$ cat config.mk
export PLATFORM = asap7
export DESIGN_NAME = csr_sequencer_flat
export DESIGN_NICKNAME = d
export VERILOG_FILES = /design/src/rtl/csr_sequencer_if.sv /design/src/rtl/csr_sequencer.sv /design/src/flat_wrapper.sv
export SDC_FILE = /design/constraint.sdc
export NUM_CORES = 1
export LEC_CHECK = 0
export BUFFER_PORTS_ARGS = -buffer_cell BUFx2_ASAP7_75t_R
export CORE_MARGIN = 1.5
export CORE_UTILIZATION = 50
export CORNER = WC
export DETAILED_ROUTE_END_ITERATION = 16
export HOLD_SLACK_MARGIN = 6.0
export PLACE_DENSITY = 0.77
export REMOVE_ABC_BUFFERS = 1
export SKIP_LAST_GASP = 1
export SYNTH_ARGS = -nofsm -noshare
export SYNTH_HDL_FRONTEND = slang
export SYNTH_SLANG_ARGS = --single-unit
export TNS_END_PERCENT = 20
$ cat constraint.sdc
# times in ps, capacitances in fF
create_clock -name clk -period 790 [get_ports clk]
set_input_delay 118.5 -clock clk [delete_from_list [all_inputs] [get_ports clk]]
set_output_delay 118.5 -clock clk [all_outputs]
set_load 2 [all_outputs]
$ cat src/rtl/csr_sequencer_if.sv
// Handshake and bus bundles around the CSR sequencer: execute-stage request,
// CSR file read/write port, and writeback response.

interface csr_req_if #(
   parameter int unsigned XLEN   = 64,
   parameter int unsigned CSR_AW = 12
);
   logic              req_valid;
   logic              req_ready;
   logic [2:0]        req_op;
   logic [CSR_AW-1:0] req_addr;
   logic [XLEN-1:0]   req_src;
   logic [XLEN-1:0]   req_pc;

   modport master (output req_valid, req_op, req_addr, req_src, req_pc, input req_ready);
   modport slave  (input req_valid, req_op, req_addr, req_src, req_pc, output req_ready);
endinterface

interface csr_port_if #(
   parameter int unsigned XLEN   = 64,
   parameter int unsigned CSR_AW = 12
);
   logic [CSR_AW-1:0] csr_ra;
   logic [XLEN-1:0]   csr_rd;
   logic              csr_valid;
   logic [CSR_AW-1:0] csr_wa;
   logic [XLEN-1:0]   csr_wd;

   modport master (output csr_ra, csr_valid, csr_wa, csr_wd, input csr_rd);
   modport slave  (input csr_ra, csr_valid, csr_wa, csr_wd, output csr_rd);
endinterface

interface csr_resp_if #(
   parameter int unsigned XLEN = 64
);
   logic            resp_valid;
   logic            resp_ready;
   logic [XLEN-1:0] resp_data;
   logic            resp_redirect;
   logic [XLEN-1:0] resp_target;
   logic            resp_illegal;

   modport master (output resp_valid, resp_data, resp_redirect, resp_target, resp_illegal,
                   input resp_ready);
   modport slave  (input resp_valid, resp_data, resp_redirect, resp_target, resp_illegal,
                   output resp_ready);
endinterface

$ cat src/rtl/csr_sequencer.sv
// CSR port initiator: runs one CSR instruction, ECALL entry or MRET at a time,
// splitting multi-register updates into back-to-back single writes.

module csr_sequencer #(
   parameter int unsigned XLEN   = 64,
   parameter int unsigned CSR_AW = 12
) (
   input  logic       clk,
   input  logic       reset,
   csr_req_if.slave   req,
   csr_port_if.master csr,
   csr_resp_if.master resp
);

   localparam logic [2:0] OP_RW    = 3'd0;
   localparam logic [2:0] OP_RS    = 3'd1;
   localparam logic [2:0] OP_RC    = 3'd2;
   localparam logic [2:0] OP_ECALL = 3'd3;
   localparam logic [2:0] OP_MRET  = 3'd4;

   localparam logic [CSR_AW-1:0] A_MSTATUS = CSR_AW'(12'h300);
   localparam logic [CSR_AW-1:0] A_MTVEC   = CSR_AW'(12'h305);
   localparam logic [CSR_AW-1:0] A_MEPC    = CSR_AW'(12'h341);
   localparam logic [CSR_AW-1:0] A_MCAUSE  = CSR_AW'(12'h342);

   typedef enum logic [2:0] {
      S_IDLE, S_READ, S_WRITE, S_TRAP_EPC, S_TRAP_CAUSE, S_TRAP_STATUS, S_MRET_STATUS, S_RESP
   } state_t;

   state_t            state_q, state_d;
   logic [2:0]        op_q;
   logic [CSR_AW-1:0] addr_q;
   logic [XLEN-1:0]   src_q, pc_q, old_q, target_q;
   logic [XLEN-1:0]   status_w;

   always_ff @(posedge clk or negedge reset) begin
      if (!reset) state_q <= S_IDLE;
      else        state_q <= state_d;
   end

   always_comb begin
      state_d = state_q;
      case (state_q)
         S_IDLE: begin
            if (req.req_valid) state_d = (req.req_op <= OP_MRET) ? S_READ : S_RESP;
         end
         S_READ: begin
            case (op_q)
               OP_ECALL: state_d = S_TRAP_EPC;
               OP_MRET:  state_d = S_MRET_STATUS;
               OP_RW:    state_d = S_WRITE;
               default:  state_d = (src_q == '0) ? S_RESP : S_WRITE;
            endcase
         end
         S_WRITE:       state_d = S_RESP;
         S_TRAP_EPC:    state_d = S_TRAP_CAUSE;
         S_TRAP_CAUSE:  state_d = S_TRAP_STATUS;
         S_TRAP_STATUS: state_d = S_RESP;
         S_MRET_STATUS: state_d = S_RESP;
         S_RESP: begin
            if (resp.resp_ready) state_d = S_IDLE;
         end
         default:       state_d = S_IDLE;
      endcase
   end

   // Request latch; old value / redirect target captured in READ
   always_ff @(posedge clk or negedge reset) begin
      if (!reset) begin
         op_q     <= '0;
         addr_q   <= '0;
         src_q    <= '0;
         pc_q     <= '0;
         old_q    <= '0;
         target_q <= '0;
      end else if (state_q == S_IDLE && req.req_valid) begin
         op_q     <= req.req_op;
         addr_q   <= req.req_addr;
         src_q    <= req.req_src;
         pc_q     <= req.req_pc;
         old_q    <= '0;
         target_q <= '0;
      end else if (state_q == S_READ) begin
         if (op_q == OP_ECALL)     target_q <= {csr.csr_rd[XLEN-1:2], 2'b00};
         else if (op_q == OP_MRET) target_q <= csr.csr_rd;
         else                      old_q    <= csr.csr_rd;
      end
   end

   always_comb begin
      req.req_ready      = 1'b0;
      csr.csr_ra         = '0;
      csr.csr_valid      = 1'b0;
      csr.csr_wa         = '0;
      csr.csr_wd         = '0;
      resp.resp_valid    = 1'b0;
      resp.resp_data     = '0;
      resp.resp_redirect = 1'b0;
      resp.resp_target   = '0;
      resp.resp_illegal  = 1'b0;
      status_w           = csr.csr_rd;
      case (state_q)
         S_IDLE: req.req_ready = 1'b1;
         S_READ: begin
            case (op_q)
               OP_ECALL: csr.csr_ra = A_MTVEC;
               OP_MRET:  csr.csr_ra = A_MEPC;
               default:  csr.csr_ra = addr_q;
            endcase
         end
         S_WRITE: begin
            csr.csr_valid = 1'b1;
            csr.csr_wa    = addr_q;
            case (op_q)
               OP_RS:   csr.csr_wd = old_q | src_q;
               OP_RC:   csr.csr_wd = old_q & ~src_q;
               default: csr.csr_wd = src_q;
            endcase
         end
         S_TRAP_EPC: begin
            csr.csr_valid = 1'b1;
            csr.csr_wa    = A_MEPC;
            csr.csr_wd    = pc_q;
         end
         S_TRAP_CAUSE: begin
            csr.csr_valid = 1'b1;
            csr.csr_wa    = A_MCAUSE;
            csr.csr_wd    = XLEN'(4'd11);
         end
         // Trap entry: MPIE <= MIE, MIE <= 0, MPP <= M
         S_TRAP_STATUS: begin
            csr.csr_ra      = A_MSTATUS;
            status_w[7]     = csr.csr_rd[3];
            status_w[3]     = 1'b0;
            status_w[12:11] = 2'b11;
            csr.csr_valid   = 1'b1;
            csr.csr_wa      = A_MSTATUS;
            csr.csr_wd      = status_w;
         end
         // Trap return: MIE <= MPIE, MPIE <= 1
         S_MRET_STATUS: begin
            csr.csr_ra      = A_MSTATUS;
            status_w[3]     = csr.csr_rd[7];
            status_w[7]     = 1'b1;
            status_w[12:11] = 2'b11;
            csr.csr_valid   = 1'b1;
            csr.csr_wa      = A_MSTATUS;
            csr.csr_wd      = status_w;
         end
         S_RESP: begin
            resp.resp_valid    = 1'b1;
            resp.resp_data     = old_q;
            resp.resp_redirect = (op_q == OP_ECALL) || (op_q == OP_MRET);
            resp.resp_target   = target_q;
            resp.resp_illegal  = (op_q > OP_MRET);
         end
         default: ;
      endcase
   end

endmodule

$ cat src/flat_wrapper.sv
// flat-port wrapper written by rule: the top's interface ports become plain ports
module csr_sequencer_flat 
#(
   parameter int unsigned XLEN   = 64,
   parameter int unsigned CSR_AW = 12
)
  (clk, reset, req_req_valid, req_req_op, req_req_addr, req_req_src, req_req_pc, req_req_ready, csr_csr_ra, csr_csr_valid, csr_csr_wa, csr_csr_wd, csr_csr_rd, resp_resp_valid, resp_resp_data, resp_resp_redirect, resp_resp_target, resp_resp_illegal, resp_resp_ready);
  csr_req_if #(.XLEN(XLEN), .CSR_AW(CSR_AW)) req_i ();
  csr_port_if #(.XLEN(XLEN), .CSR_AW(CSR_AW)) csr_i ();
  csr_resp_if #(.XLEN(XLEN)) resp_i ();
  input  logic clk;
  input  logic reset;
  input wire logic [$bits(req_i.req_valid)-1:0] req_req_valid;
  input wire logic [$bits(req_i.req_op)-1:0] req_req_op;
  input wire logic [$bits(req_i.req_addr)-1:0] req_req_addr;
  input wire logic [$bits(req_i.req_src)-1:0] req_req_src;
  input wire logic [$bits(req_i.req_pc)-1:0] req_req_pc;
  output wire logic [$bits(req_i.req_ready)-1:0] req_req_ready;
  output wire logic [$bits(csr_i.csr_ra)-1:0] csr_csr_ra;
  output wire logic [$bits(csr_i.csr_valid)-1:0] csr_csr_valid;
  output wire logic [$bits(csr_i.csr_wa)-1:0] csr_csr_wa;
  output wire logic [$bits(csr_i.csr_wd)-1:0] csr_csr_wd;
  input wire logic [$bits(csr_i.csr_rd)-1:0] csr_csr_rd;
  output wire logic [$bits(resp_i.resp_valid)-1:0] resp_resp_valid;
  output wire logic [$bits(resp_i.resp_data)-1:0] resp_resp_data;
  output wire logic [$bits(resp_i.resp_redirect)-1:0] resp_resp_redirect;
  output wire logic [$bits(resp_i.resp_target)-1:0] resp_resp_target;
  output wire logic [$bits(resp_i.resp_illegal)-1:0] resp_resp_illegal;
  input wire logic [$bits(resp_i.resp_ready)-1:0] resp_resp_ready;
  assign req_i.req_valid = req_req_valid;
  assign req_i.req_op = req_req_op;
  assign req_i.req_addr = req_req_addr;
  assign req_i.req_src = req_req_src;
  assign req_i.req_pc = req_req_pc;
  assign req_req_ready = req_i.req_ready;
  assign csr_csr_ra = csr_i.csr_ra;
  assign csr_csr_valid = csr_i.csr_valid;
  assign csr_csr_wa = csr_i.csr_wa;
  assign csr_csr_wd = csr_i.csr_wd;
  assign csr_i.csr_rd = csr_csr_rd;
  assign resp_resp_valid = resp_i.resp_valid;
  assign resp_resp_data = resp_i.resp_data;
  assign resp_resp_redirect = resp_i.resp_redirect;
  assign resp_resp_target = resp_i.resp_target;
  assign resp_resp_illegal = resp_i.resp_illegal;
  assign resp_i.resp_ready = resp_resp_ready;
  csr_sequencer #(.XLEN(XLEN), .CSR_AW(CSR_AW)) u_core (.clk(clk), .reset(reset), .req(req_i), .csr(csr_i), .resp(resp_i));
endmodule
==> impl_results.rst, run 1 <==
.. list-table::
   :header-rows: 1

   * - Metric
     - Value
   * - H-Tree Level Count
     - 2
   * - Largest family of logic cells by synthesized area
     - compound AO/OA/AOI/OAI gates
   * - Total wire length after detailed routing
     - about 6.6 mm
   * - Hold Crit Class
     - input port to async pin
   * - Number of violations of the max-capacitance limit
     - 0
   * - Synthesized area
     - 226 um2
   * - CP Data Arrival Time
     - 634 ps
   * - Yosys cell types
     - 28
   * - Antenna violation net count after detailed routing
     - 0
   * - Static leakage
     - 2.65 uW
   * - Detailed-route wire length per cell
     - around 2.8 um
   * - Count of TritonRoute iterations in the first routing pass
     - 4
   * - Global Route Usage Sum
     - 0.129
   * - Yosys Warn Count
     - 1
   * - Post-layout nets
     - 2391
   * - Most frequent cells in the layout
     - BUFx2 (548), DFFASRHQNx1 (274), TIEHIx1 (274)
   * - Post-synthesis simple-gate area fraction
     - 0.184
   * - Largest area contributor in the netlist
     - DFFASRHQNx1
   * - Area share of fa/ha/maj cells after synthesis
     - 0.00116
   * - Switch Pwr
     - 748 uW
   * - M4 wire length
     - 1.05 mm
   * - Total power per unit cell area
     - 7070 mW/mm2
   * - Die width
     - 24.3 um
   * - Ratio of cells with drive above 1 in the final layout
     - 0.380
   * - Launching element type of the critical path
     - flip-flop
   * - Fraction of power consumed by the clock network
     - 0.145
   * - Worst-Margin Slew
     - 243 ps
   * - Number of buffers between clock root and the deepest sink
     - 3
   * - Headroom to the max-slew limit
     - 0.240
   * - Count of standard-cell rows
     - 78
   * - Commonest non-fill, non-tap cell in the layout
     - BUFx2
   * - Worst path required time
     - 672 ps
   * - Max IR drop VDD
     - 0.00276 V
   * - Clock Latency Late Sink
     - 140 ps
   * - RePlAce Congestion
     - just under 0.6
   * - Buffers added on ports
     - 431
   * - Post-Route Skew
     - 8.78 ps
   * - Maximum fanout along the worst path
     - 32
   * - Part of the total power dissipated in combinational logic
     - 0.473
   * - Number of inserted diodes
     - 0
   * - Layout filler cell count
     - about 2.3k
   * - Routed length on M3
     - just over 3 mm
   * - Mapped Cells
     - roughly 1.6k
   * - IO Count
     - 432
   * - Setup crit end kind
     - output pin
   * - Multi-input gate area in the final layout
     - 96.3 um2
   * - Status
     - finished clean
   * - Seq pwr share
     - 0.381
   * - Pin count of the biggest net entering global routing
     - 74
   * - Compound-cell area share of the yosys netlist
     - 0.239
   * - Aggregate global routing overflow
     - 0
   * - Detailed-route via count
     - 18.4k
   * - Die area
     - 590 um2
   * - DRC violations left
     - 0
   * - Initial Utilization
     - 0.507
   * - Share of the clock period used by the worst path after layout
     - 0.953
   * - Wire length of the first global-routing pass
     - around 9.7 mm
   * - Share of the synthesized area in the top cell type
     - 0.459
   * - RSZ-0062 raised after global routing
     - true
   * - FMAX
     - 1330 MHz
   * - Die Span Y
     - 24.3 um
   * - Start-to-end type of the worst setup path
     - flip-flop to output pin
   * - Post-synthesis register bit count
     - 274
   * - Internal power summed over all cells
     - about 1200 uW
   * - Switching Share
     - 0.391
   * - M2 Wirelength
     - 2.09 mm
   * - Placed wire-length estimate after detailed placement
     - between 4 and 5 mm
   * - Starting DRT DRC Count
     - 587
   * - Worst hold slack
     - 14.6 ps
   * - CTS root buf
     - BUFx4
   * - Final Total Pwr
     - 1910 uW
   * - Clock sinks
     - 274
   * - Sequential standard cell area
     - 104 um2
   * - TritonCTS clock tree
     - done
   * - Max-slew violations
     - 0
   * - Summed negative setup slack over all endpoints
     - 0 ps
   * - Core ar.
     - 447 um2
   * - Vias in the first global route
     - approximately 17k
   * - Layout overhead on the synthesized area
     - 19.6%
   * - Top cells by area in the synthesized netlist
     - DFFASRHQNx1 (46%), OA211x2 (9.8%), NOR2x1 (8.6%), AO21x1 (6.0%), NAND2x1 (5.1%)
   * - Per-cell via count in the routed design
     - 7.79
   * - Sequential cell area fraction in the yosys report
     - 0.459
   * - Crit path time final
     - 753 ps
   * - Async set or reset register ratio after synthesis
     - 1.00
   * - Post-CTS clock slew at the launch and capture registers of the worst setup and hold paths
     - 22 ps
   * - Xor and xnor area share after synthesis
     - 0.000708
   * - Synthesized area per cell
     - 0.144 um2
   * - Cts bufs inserted
     - 36
   * - Final setup violation count
     - 0
   * - Most used flip-flop cell after synthesis
     - DFFASRHQNx1
   * - Hold violation count in the final report
     - 0
[registers in the layout, summed over array words and instances, names as in the netlist]
name / count
u_core.state_q: 3
u_core.pc_q: 64
u_core.op_q: 3
u_core.addr_q: 12
u_core.target_q: 64
u_core.old_q: 64
u_core.src_q: 64
[path summary, 6_finish.rpt]
path                                                from                      endpoint  slack [ps]  cells after the start
min in group clk                          req_req_pc[38]   u_core.pc_q[38]$_DFFE_PN0P_          25                      3
setup / recovery           u_core.state_q[0]$_DFFE_PN0P_                 csr_csr_wd[0]          37                      6
max in group asynchronous                          reset  u_core.old_q[56]$_DFFE_PN0P_         538                      3
hold / removal                                     reset   u_core.pc_q[61]$_DFFE_PN0P_          15                      2
hold reg to reg              u_core.pc_q[11]$_DFFE_PN0P_   u_core.pc_q[11]$_DFFE_PN0P_         102                      2
setup reg to reg           u_core.state_q[0]$_DFFE_PN0P_   u_core.old_q[6]$_DFFE_PN0P_         153                      7
[per-stage QoR]
step                cells  utilization  cell area, um2  worst slack [ps]
CTS                  2349        0.604             270              14.9
global route         2360        0.606             271             -1.24
floorplan            1585            -             215              -797
finish               2360        0.606             271              37.4
global placement     2215        0.572             256               147
detailed placement   2215        0.572             256               133
[layer usage]
| layer | global-route usage | vias to the layer above | part of all wire |
|---|---|---|---|
| M1 | - | 6287 | - |
| M2 | 0.286 | 10000 | 0.32 |
| M3 | 0.259 | 1744 | 0.47 |
| M4 | 0.0558 | 311 | 0.16 |
| M5 | 0.0343 | 2 | 0.050 |
| M6 | 0 | 0 | 0.00061 |
| M7 | 0 | - | 0 |
[cells in the mapped netlist (4+ instances only)]
cell type      n
INVx1         74
OAI21x1       64
BUFx6f        17
BUFx12f        6
AO221x1       62
AO21x1       155
OA21x2        10
NOR2x1       222
AOI21x1        4
OA211x2      190
AND3x1        75
AND5x1         9
AND2x2         7
DFFASRHQNx1  274
AND4x1        11
BUFx3         93
BUFx2        147
OR3x1          7
NAND2x1      133
[cell type report]
cell class | count | area share
Timing Repair Buffer | 557 | 0.154
Clock buffer | 62 | 0.0332
Tie cell | 274 | 0.0442
Inverter | 75 | 0.0122
Tap cell | 156 | 0.0168
Multi-Input combinational cell | 962 | 0.356
Sequential cell | 274 | 0.383
[timing repair]
action	CTS	global route
endpoints found under the hold margin	134	9
setup buffers	3	2
resized for setup	0	0
setup endpoints to repair	59	59
hold buffers	69	9
[worst max-delay path, stage by stage, from the launching register on]
cell         delay [ps]
DFFASRHQNx1         151
INVx1                67
AND3x1               52
BUFx2                91
AO22x1               67
AO21x1               27
BUFx2                34
[power groups by stage]
stage	logic (uW)	clock network [uW]	registers (uW)
2_1_floorplan	689	0	707
3_3_place_gp	881	0	733
3_5_place_dp	892	0	736
4_1_cts	904	279	729
5_1_grt	950	291	740
6_report	906	278	730
[cell families after synthesis]
family / Yosys count
xor gates and xnor gates: 1
buffers and inverters: 338
adders and majority gates: 2
and+or+nand+nor: 470
AOI/OAI and AO/OA: 489
other: 1
DFF: 274
No activity file was read; power rests on OpenSTA's default activity.
==> run 2: changes to the inputs <==
Settings changed: ABC_AREA set to 1.
==> impl_results.rst, run 2 <==
.. list-table::
   :header-rows: 1

   * - Metric
     - Value
   * - Status
     - finished clean
   * - Antenna violation net count after detailed routing
     - 0
   * - Mapped Cells
     - 1810
   * - Critical Path, Cell by Cell
     - NOR2x1, AND2x2, INVx1, NAND2x1, NOR2x1, AOI21x1, BUFx2
   * - Total wire length after detailed routing
     - 6.89 mm
   * - Post-synthesis register bit count
     - 274
   * - Die area
     - 600 um2
   * - Xor and xnor area share after synthesis
     - 0
   * - DRC violations left
     - 0
   * - Count of standard-cell rows
     - between 70 and 80
   * - Top cells by count, synth
     - AO21x1 (339), INVx1 (282), DFFASRHQNx1 (274), AND3x1 (213), NAND2x1 (156)
   * - M2 Wirelength
     - 2.17 mm
   * - Detailed-route wire length per cell
     - 2.64 um
   * - CTS root buf
     - BUFx8
   * - Crit path time final
     - 788 ps
   * - Clock sinks
     - 274
   * - IO Count
     - 432
   * - Max IR drop VDD
     - 0.00348 V
   * - Layout overhead on the synthesized area
     - 21.4%
   * - CP Data Arrival Time
     - 669 ps
   * - Final Total Pwr
     - around 1700 uW
   * - Synthesized area per cell
     - roughly 0.13 um2
   * - Post-synthesis simple-gate area fraction
     - 0.239
   * - Sequential cell area fraction in the yosys report
     - 0.449
   * - Initial Utilization
     - 0.505
   * - Post-CTS clock slew at the launch and capture registers of the worst setup and hold paths
     - 24 ps
   * - Number of buffers and inverters on the critical path
     - 2
   * - Buffers added on ports
     - 431
   * - Core ar.
     - approximately 460 um2
   * - Pin count of the biggest net entering global routing
     - 78
   * - Die width
     - ~24 um
   * - Leading cell type by number of instances after synthesis
     - AO21x1
   * - Hold Crit Class
     - input port to async pin
   * - Detailed-route via count
     - about 20k
   * - Number of inserted diodes
     - 0
   * - Headroom to the max-slew limit
     - 0.154
   * - Most used flip-flop cell after synthesis
     - DFFASRHQNx1
   * - Launching element type of the critical path
     - flip-flop
   * - RePlAce Congestion
     - ~0.58
   * - RSZ-0062 raised after global routing
     - true
   * - Sequential standard cell area
     - 104 um2
   * - Clock Latency Late Sink
     - 124 ps
   * - Count of TritonRoute iterations in the first routing pass
     - 4
   * - Maximum fanout along the worst path
     - 18
   * - Vias in the first global route
     - 17.6k
   * - Per-cell via count in the routed design
     - around 7.5
   * - Worst path required time
     - 672 ps
   * - Largest area contributor in the netlist
     - DFFASRHQNx1
   * - Largest family of logic cells by synthesized area
     - simple AND/OR/NAND/NOR gates
   * - Top cells by area in the synthesized netlist
     - DFFASRHQNx1 (45%), AO21x1 (13%), AND3x1 (8.1%), NAND2x1 (5.9%), NOR2x1 (5.9%)
   * - Worst-Margin Slew
     - 271 ps
   * - Total power per unit cell area
     - 6040 mW/mm2
   * - Kind of cell with the highest combined delay on the critical path
     - simple AND/OR/NAND/NOR gates
   * - Cell repeated most along the worst path
     - NOR2x1
   * - Share of the synthesized area in the top cell type
     - 0.449
   * - Commonest non-fill, non-tap cell in the layout
     - BUFx2
   * - TritonCTS clock tree
     - done
   * - Summed negative setup slack over all endpoints
     - 0 ps
   * - Number of buffers between clock root and the deepest sink
     - 3
   * - H-Tree Level Count
     - 1
   * - Worst path slowest cell
     - DFFASRHQNx1
   * - Wire length of the first global-routing pass
     - slightly above 10 mm
   * - Async set or reset register ratio after synthesis
     - 1.00
   * - Static leakage
     - ~2.9 uW
   * - Synthesized area
     - 231 um2
   * - Compound-cell area share of the yosys netlist
     - 0.210
   * - Final setup violation count
     - 0
   * - Ratio of cells with drive above 1 in the final layout
     - 0.224
   * - Layout filler cell count
     - 2436
   * - Multi-input gate area in the final layout
     - between 100 and 150 um2
   * - Routed length on M3
     - around 3.3 mm
   * - Max-slew violations
     - 0
   * - Top sig layer
     - M5
   * - Most frequent cells in the layout
     - BUFx2 (449), AO21x1 (339), INVx1 (280)
   * - Starting DRT DRC Count
     - 410
   * - Start-to-end type of the worst setup path
     - flip-flop to output pin
   * - Cts bufs inserted
     - 18
   * - M4 wire length
     - 1.10 mm
   * - Number of violations of the max-capacitance limit
     - 0
   * - Post-Route Skew
     - 11.4 ps
   * - FMAX
     - 1270 MHz
   * - Setup crit end kind
     - output pin
   * - R2r setup slk
     - 108 ps
   * - Global Route Usage Sum
     - 0.133
   * - Die Span Y
     - 24.5 um
   * - Placed wire-length estimate after detailed placement
     - 4.92 mm
   * - Area share of fa/ha/maj cells after synthesis
     - 0
   * - Worst stage delay on the critical path
     - 134 ps
   * - Share of the clock period used by the worst path after layout
     - 0.997
   * - Aggregate global routing overflow
     - 0
   * - Hold violation count in the final report
     - 0
   * - Yosys Warn Count
     - 1
   * - Post-layout nets
     - 2647
   * - Yosys cell types
     - 28
## run 2: final timing paths
check                                                start                         endpoint  depth (start not counted)
max reg2reg                  u_core.state_q[0]$_DFFE_PN0P_  u_core.target_q[37]$_DFFE_PN0P_                          8
max                          u_core.state_q[0]$_DFFE_PN0P_                    csr_csr_wa[9]                          7
min reg2reg                u_core.target_q[59]$_DFFE_PN0P_  u_core.target_q[59]$_DFFE_PN0P_                          1
min                                                  reset      u_core.pc_q[33]$_DFFE_PN0P_                          1
min in group clk                            req_req_pc[11]      u_core.pc_q[11]$_DFFE_PN0P_                          2
max in group asynchronous                            reset     u_core.src_q[12]$_DFFE_PN0P_                          2
## run 2: cells by family after synthesis
logic type / Yosys count
buffers and inverters: 424
flip-flops: 274
AO/OA/AOI/OAI: 487
other: 1
AND/OR/NAND/NOR: 624
## run 2: routing by layer
metal / track usage / vias to the layer above
M1: - / 6837
M2: 0.300 / 10500
M3: 0.270 / 1910
M4: 0.0474 / 298
M5: 0.0341 / 0
M6: 0 / 0
M7: 0 / -
## run 2: worst reg2reg max path, stage delays in order, from the launching register on
cell	delay [ps]
DFFASRHQNx1	134
AND2x4	56
AND3x4	67
INVx4	133
NAND2x2	48
BUFx3	55
BUFx12	61
BUFx16f	49
OAI21x1	41
## run 2: repair_timing
action / in CTS / in global routing
hold buffers: 0 / 0
setup buffers: 0 / 0
gates resized for setup: 0 / 1
setup endpoints to repair: 0 / 29
## run 2: power by group
group | leakage (uW) | switching, uW | internal [uW]
combinational | 2.17 | 505 | 349
sequential | 0.596 | 94.5 | 477
clock | 0.156 | 123 | 143
## run 2: cell type report
class / instances / share of cell area
Timing Repair Buffer: 475 / 0.129
Tie cell: 274 / 0.0427
Multi-Input combinational cell: 1111 / 0.370
Sequential cell: 274 / 0.370
Clock buffer: 24 / 0.0237
Clock inverter: 7 / 0.00327
Tap cell: 158 / 0.0164
Inverter: 282 / 0.0442
## run 2: through the flow
step	hold WS, ps	util	worst slack, ps	area [um2]	instances
global route	8.15	0.613	-10.2	281	2605
floorplan	82.2	-	-803	232	1941
detailed placement	84.7	0.596	146	272	2572
CTS	10.3	0.612	6.74	280	2603
finish	8.35	0.613	2.33	281	2605
global placement	84.3	0.596	155	272	2572
==> run 3: changes to the inputs <==
Settings changed: BUFFER_PORTS_ARGS -buffer_cell BUFx2_ASAP7_75t_R to -buffer_cell BUFx4_ASAP7_75t_R.
Clock period 790 ps to 1019 ps, I/O delays scaled along.
==> impl_results.rst, run 3 (same netlist as run 2, synthesis figures left out) <==
.. list-table::
   :header-rows: 1

   * - Metric
     - Value
   * - Global Route Usage Sum
     - 0.138
   * - Crit path time final
     - 923 ps
   * - Post-layout nets
     - 2631
   * - RSZ-0062 raised after global routing
     - false
   * - Clock Latency Late Sink
     - 127 ps
   * - Number of placed cells counting well taps
     - 2558
   * - Max-slew violations
     - 0
   * - RePlAce Congestion
     - 0.586
   * - Count of instances resized after the clock tree is built
     - 0
   * - Count of standard-cell rows
     - between 70 and 80
   * - Startpoint of the worst setup timing path
     - u_core.state_q[1]$_DFFE_PN0P_
   * - Non-Filler Instances
     - 2588
   * - Cell repeated most along the worst path
     - AO21x1
   * - Detailed-route wire length per cell
     - about 2.8 um
   * - Maximum fanout along the worst path
     - 53
   * - Start-to-end type of the worst setup path
     - flip-flop to output pin
   * - Final setup violation count
     - 0
   * - Wire length of the first global-routing pass
     - 10.5 mm
   * - Switch Pwr
     - 559 uW
   * - Worst stage delay on the critical path
     - approximately 130 ps
   * - Cts bufs inserted
     - 18
   * - Kind of cell with the highest combined delay on the critical path
     - buffers and inverters
   * - Total power per unit cell area
     - 4670 mW/mm2
   * - Clock sinks
     - 274
   * - Detailed-route via count
     - 19.6k
   * - IO Count
     - roughly 430
   * - Hold violation count in the final report
     - 0
   * - Buffers added on ports
     - 431
   * - H-Tree Level Count
     - 1
   * - Number of inserted diodes
     - 0
   * - CTS root buf
     - BUFx8
   * - Antenna violation net count after detailed routing
     - 0
   * - Number of violations of the max-capacitance limit
     - 0
   * - Vias in the first global route
     - 17.7k
   * - Die area
     - 600 um2
   * - Seq pwr share
     - 0.326
   * - DRC violations left
     - 0
   * - Share of the clock period used by the worst path after layout
     - 0.906
   * - Number of buffers and inverters on the critical path
     - 4
   * - Commonest non-fill, non-tap cell in the layout
     - BUFx4
   * - Setup crit end kind
     - output pin
   * - Most frequent cells in the layout
     - BUFx4 (429), AO21x1 (339), INVx1 (280)
   * - Max IR drop VDD
     - 0.00234 V
   * - Summed negative setup slack over all endpoints
     - 0 ps
   * - Pin count of the biggest net entering global routing
     - 95
   * - Number of buffers between clock root and the deepest sink
     - 3
   * - Worst path required time
     - just under 900 ps
   * - Internal power summed over all cells
     - 797 uW
   * - Launching element type of the critical path
     - flip-flop
   * - Setup repair bufs after CTS
     - 0
   * - Post-CTS clock slew at the launch and capture registers of the worst setup and hold paths
     - 22 ps
   * - Starting DRT DRC Count
     - 550
   * - Part of the total power dissipated in combinational logic
     - 0.524
   * - Core ar.
     - 457 um2
   * - Count of hold-fix buffers inserted at cts
     - 0
   * - Placed wire-length estimate after detailed placement
     - 4.97 mm
   * - Fraction of power consumed by the clock network
     - 0.150
   * - Worst-Margin Slew
     - 272 ps
   * - Die Span Y
     - 24.5 um
   * - Critical Path, Cell by Cell
     - INVx1, AND3x1, INVx3, BUFx3, AO21x1, AO21x1, NAND2x1, BUFx4
   * - Initial Utilization
     - 0.505
   * - Worst path slowest cell
     - DFFASRHQNx1
   * - Static leakage
     - 3.36 uW
   * - Count of TritonRoute iterations in the first routing pass
     - 4
   * - Total wire length after detailed routing
     - just over 7 mm
   * - Ratio of cells with drive above 1 in the final layout
     - 0.219
   * - Post-Route Skew
     - 11.7 ps
   * - Headroom to the max-slew limit
     - 0.151
   * - Status
     - finished clean
   * - Layout overhead on the synthesized area
     - 26.0%
   * - CP Data Arrival Time
     - 770 ps
   * - Share of the core filled with cells
     - 0.637
   * - Per-cell via count in the routed design
     - 7.56
   * - Switching Share
     - 0.411
   * - Aggregate global routing overflow
     - 0
   * - Die width
     - roughly 24 um
   * - Hold Crit Class
     - input port to async pin
   * - TritonCTS clock tree
     - done
   * - FMAX
     - 1080 MHz
   * - Layout filler cell count
     - 2487
   * - Worst reg2reg startpoint
     - u_core.state_q[0]$_DFFE_PN0P_
==> run 3: stage by stage <==
stage	power, uW	hold slack, ps	setup slack (ps)	cell area [um2]
CTS	1360	36.3	109	291
finish	1360	31.2	95.9	291
detailed placement	1150	84.8	244	284
global placement	1150	83.9	260	284
floorplan	949	82.2	-574	232
global route	1400	29.3	78.4	291
==> run 3: layer usage <==
metal | track usage | up-vias | routed length [um]
M1 | - | 6804 | -
M2 | 0.312 | 10500 | 2220
M4 | 0.0519 | 315 | 1160
M3 | 0.276 | 1964 | 3340
M5 | 0.0413 | 4 | 409
M7 | 0 | - | 0
M6 | 0 | 0 | 7
==> run 3: power by group through the flow <==
stage	sequential [uW]	combinational (uW)	clock, uW
after global placement	445	704	0
after floorplan	435	514	0
after detailed placement	446	708	0
after global routing	449	743	211
after CTS	442	711	203
final	443	712	204
==> run 3: cell type report <==
class	instances	area, um2	share of cell area
timing repair buffer	459	47.0	0.161
inverter	282	12.4	0.0426
clock buffer	28	7.06	0.0242
clock inverter	2	0.437	0.00150
multi-input combinational	1111	104	0.356
tap	158	4.61	0.0158
tie	274	12.0	0.0412
sequential	274	104	0.357
==> run 3: final timing paths <==
path                                              endpoint  slack (ps)  cells after the start
setup / recovery                            csr_csr_wd[58]          96                      8
hold / removal                 u_core.pc_q[33]$_DFFE_PN0P_          31                      1
setup reg to reg           u_core.target_q[60]$_DFFE_PN0P_         316                      7
hold reg to reg            u_core.target_q[32]$_DFFE_PN0P_          84                      1
max in group asynchronous     u_core.src_q[15]$_DFFE_PN0P_         748                      2
min in group clk                u_core.pc_q[0]$_DFFE_PN0P_          70                      2
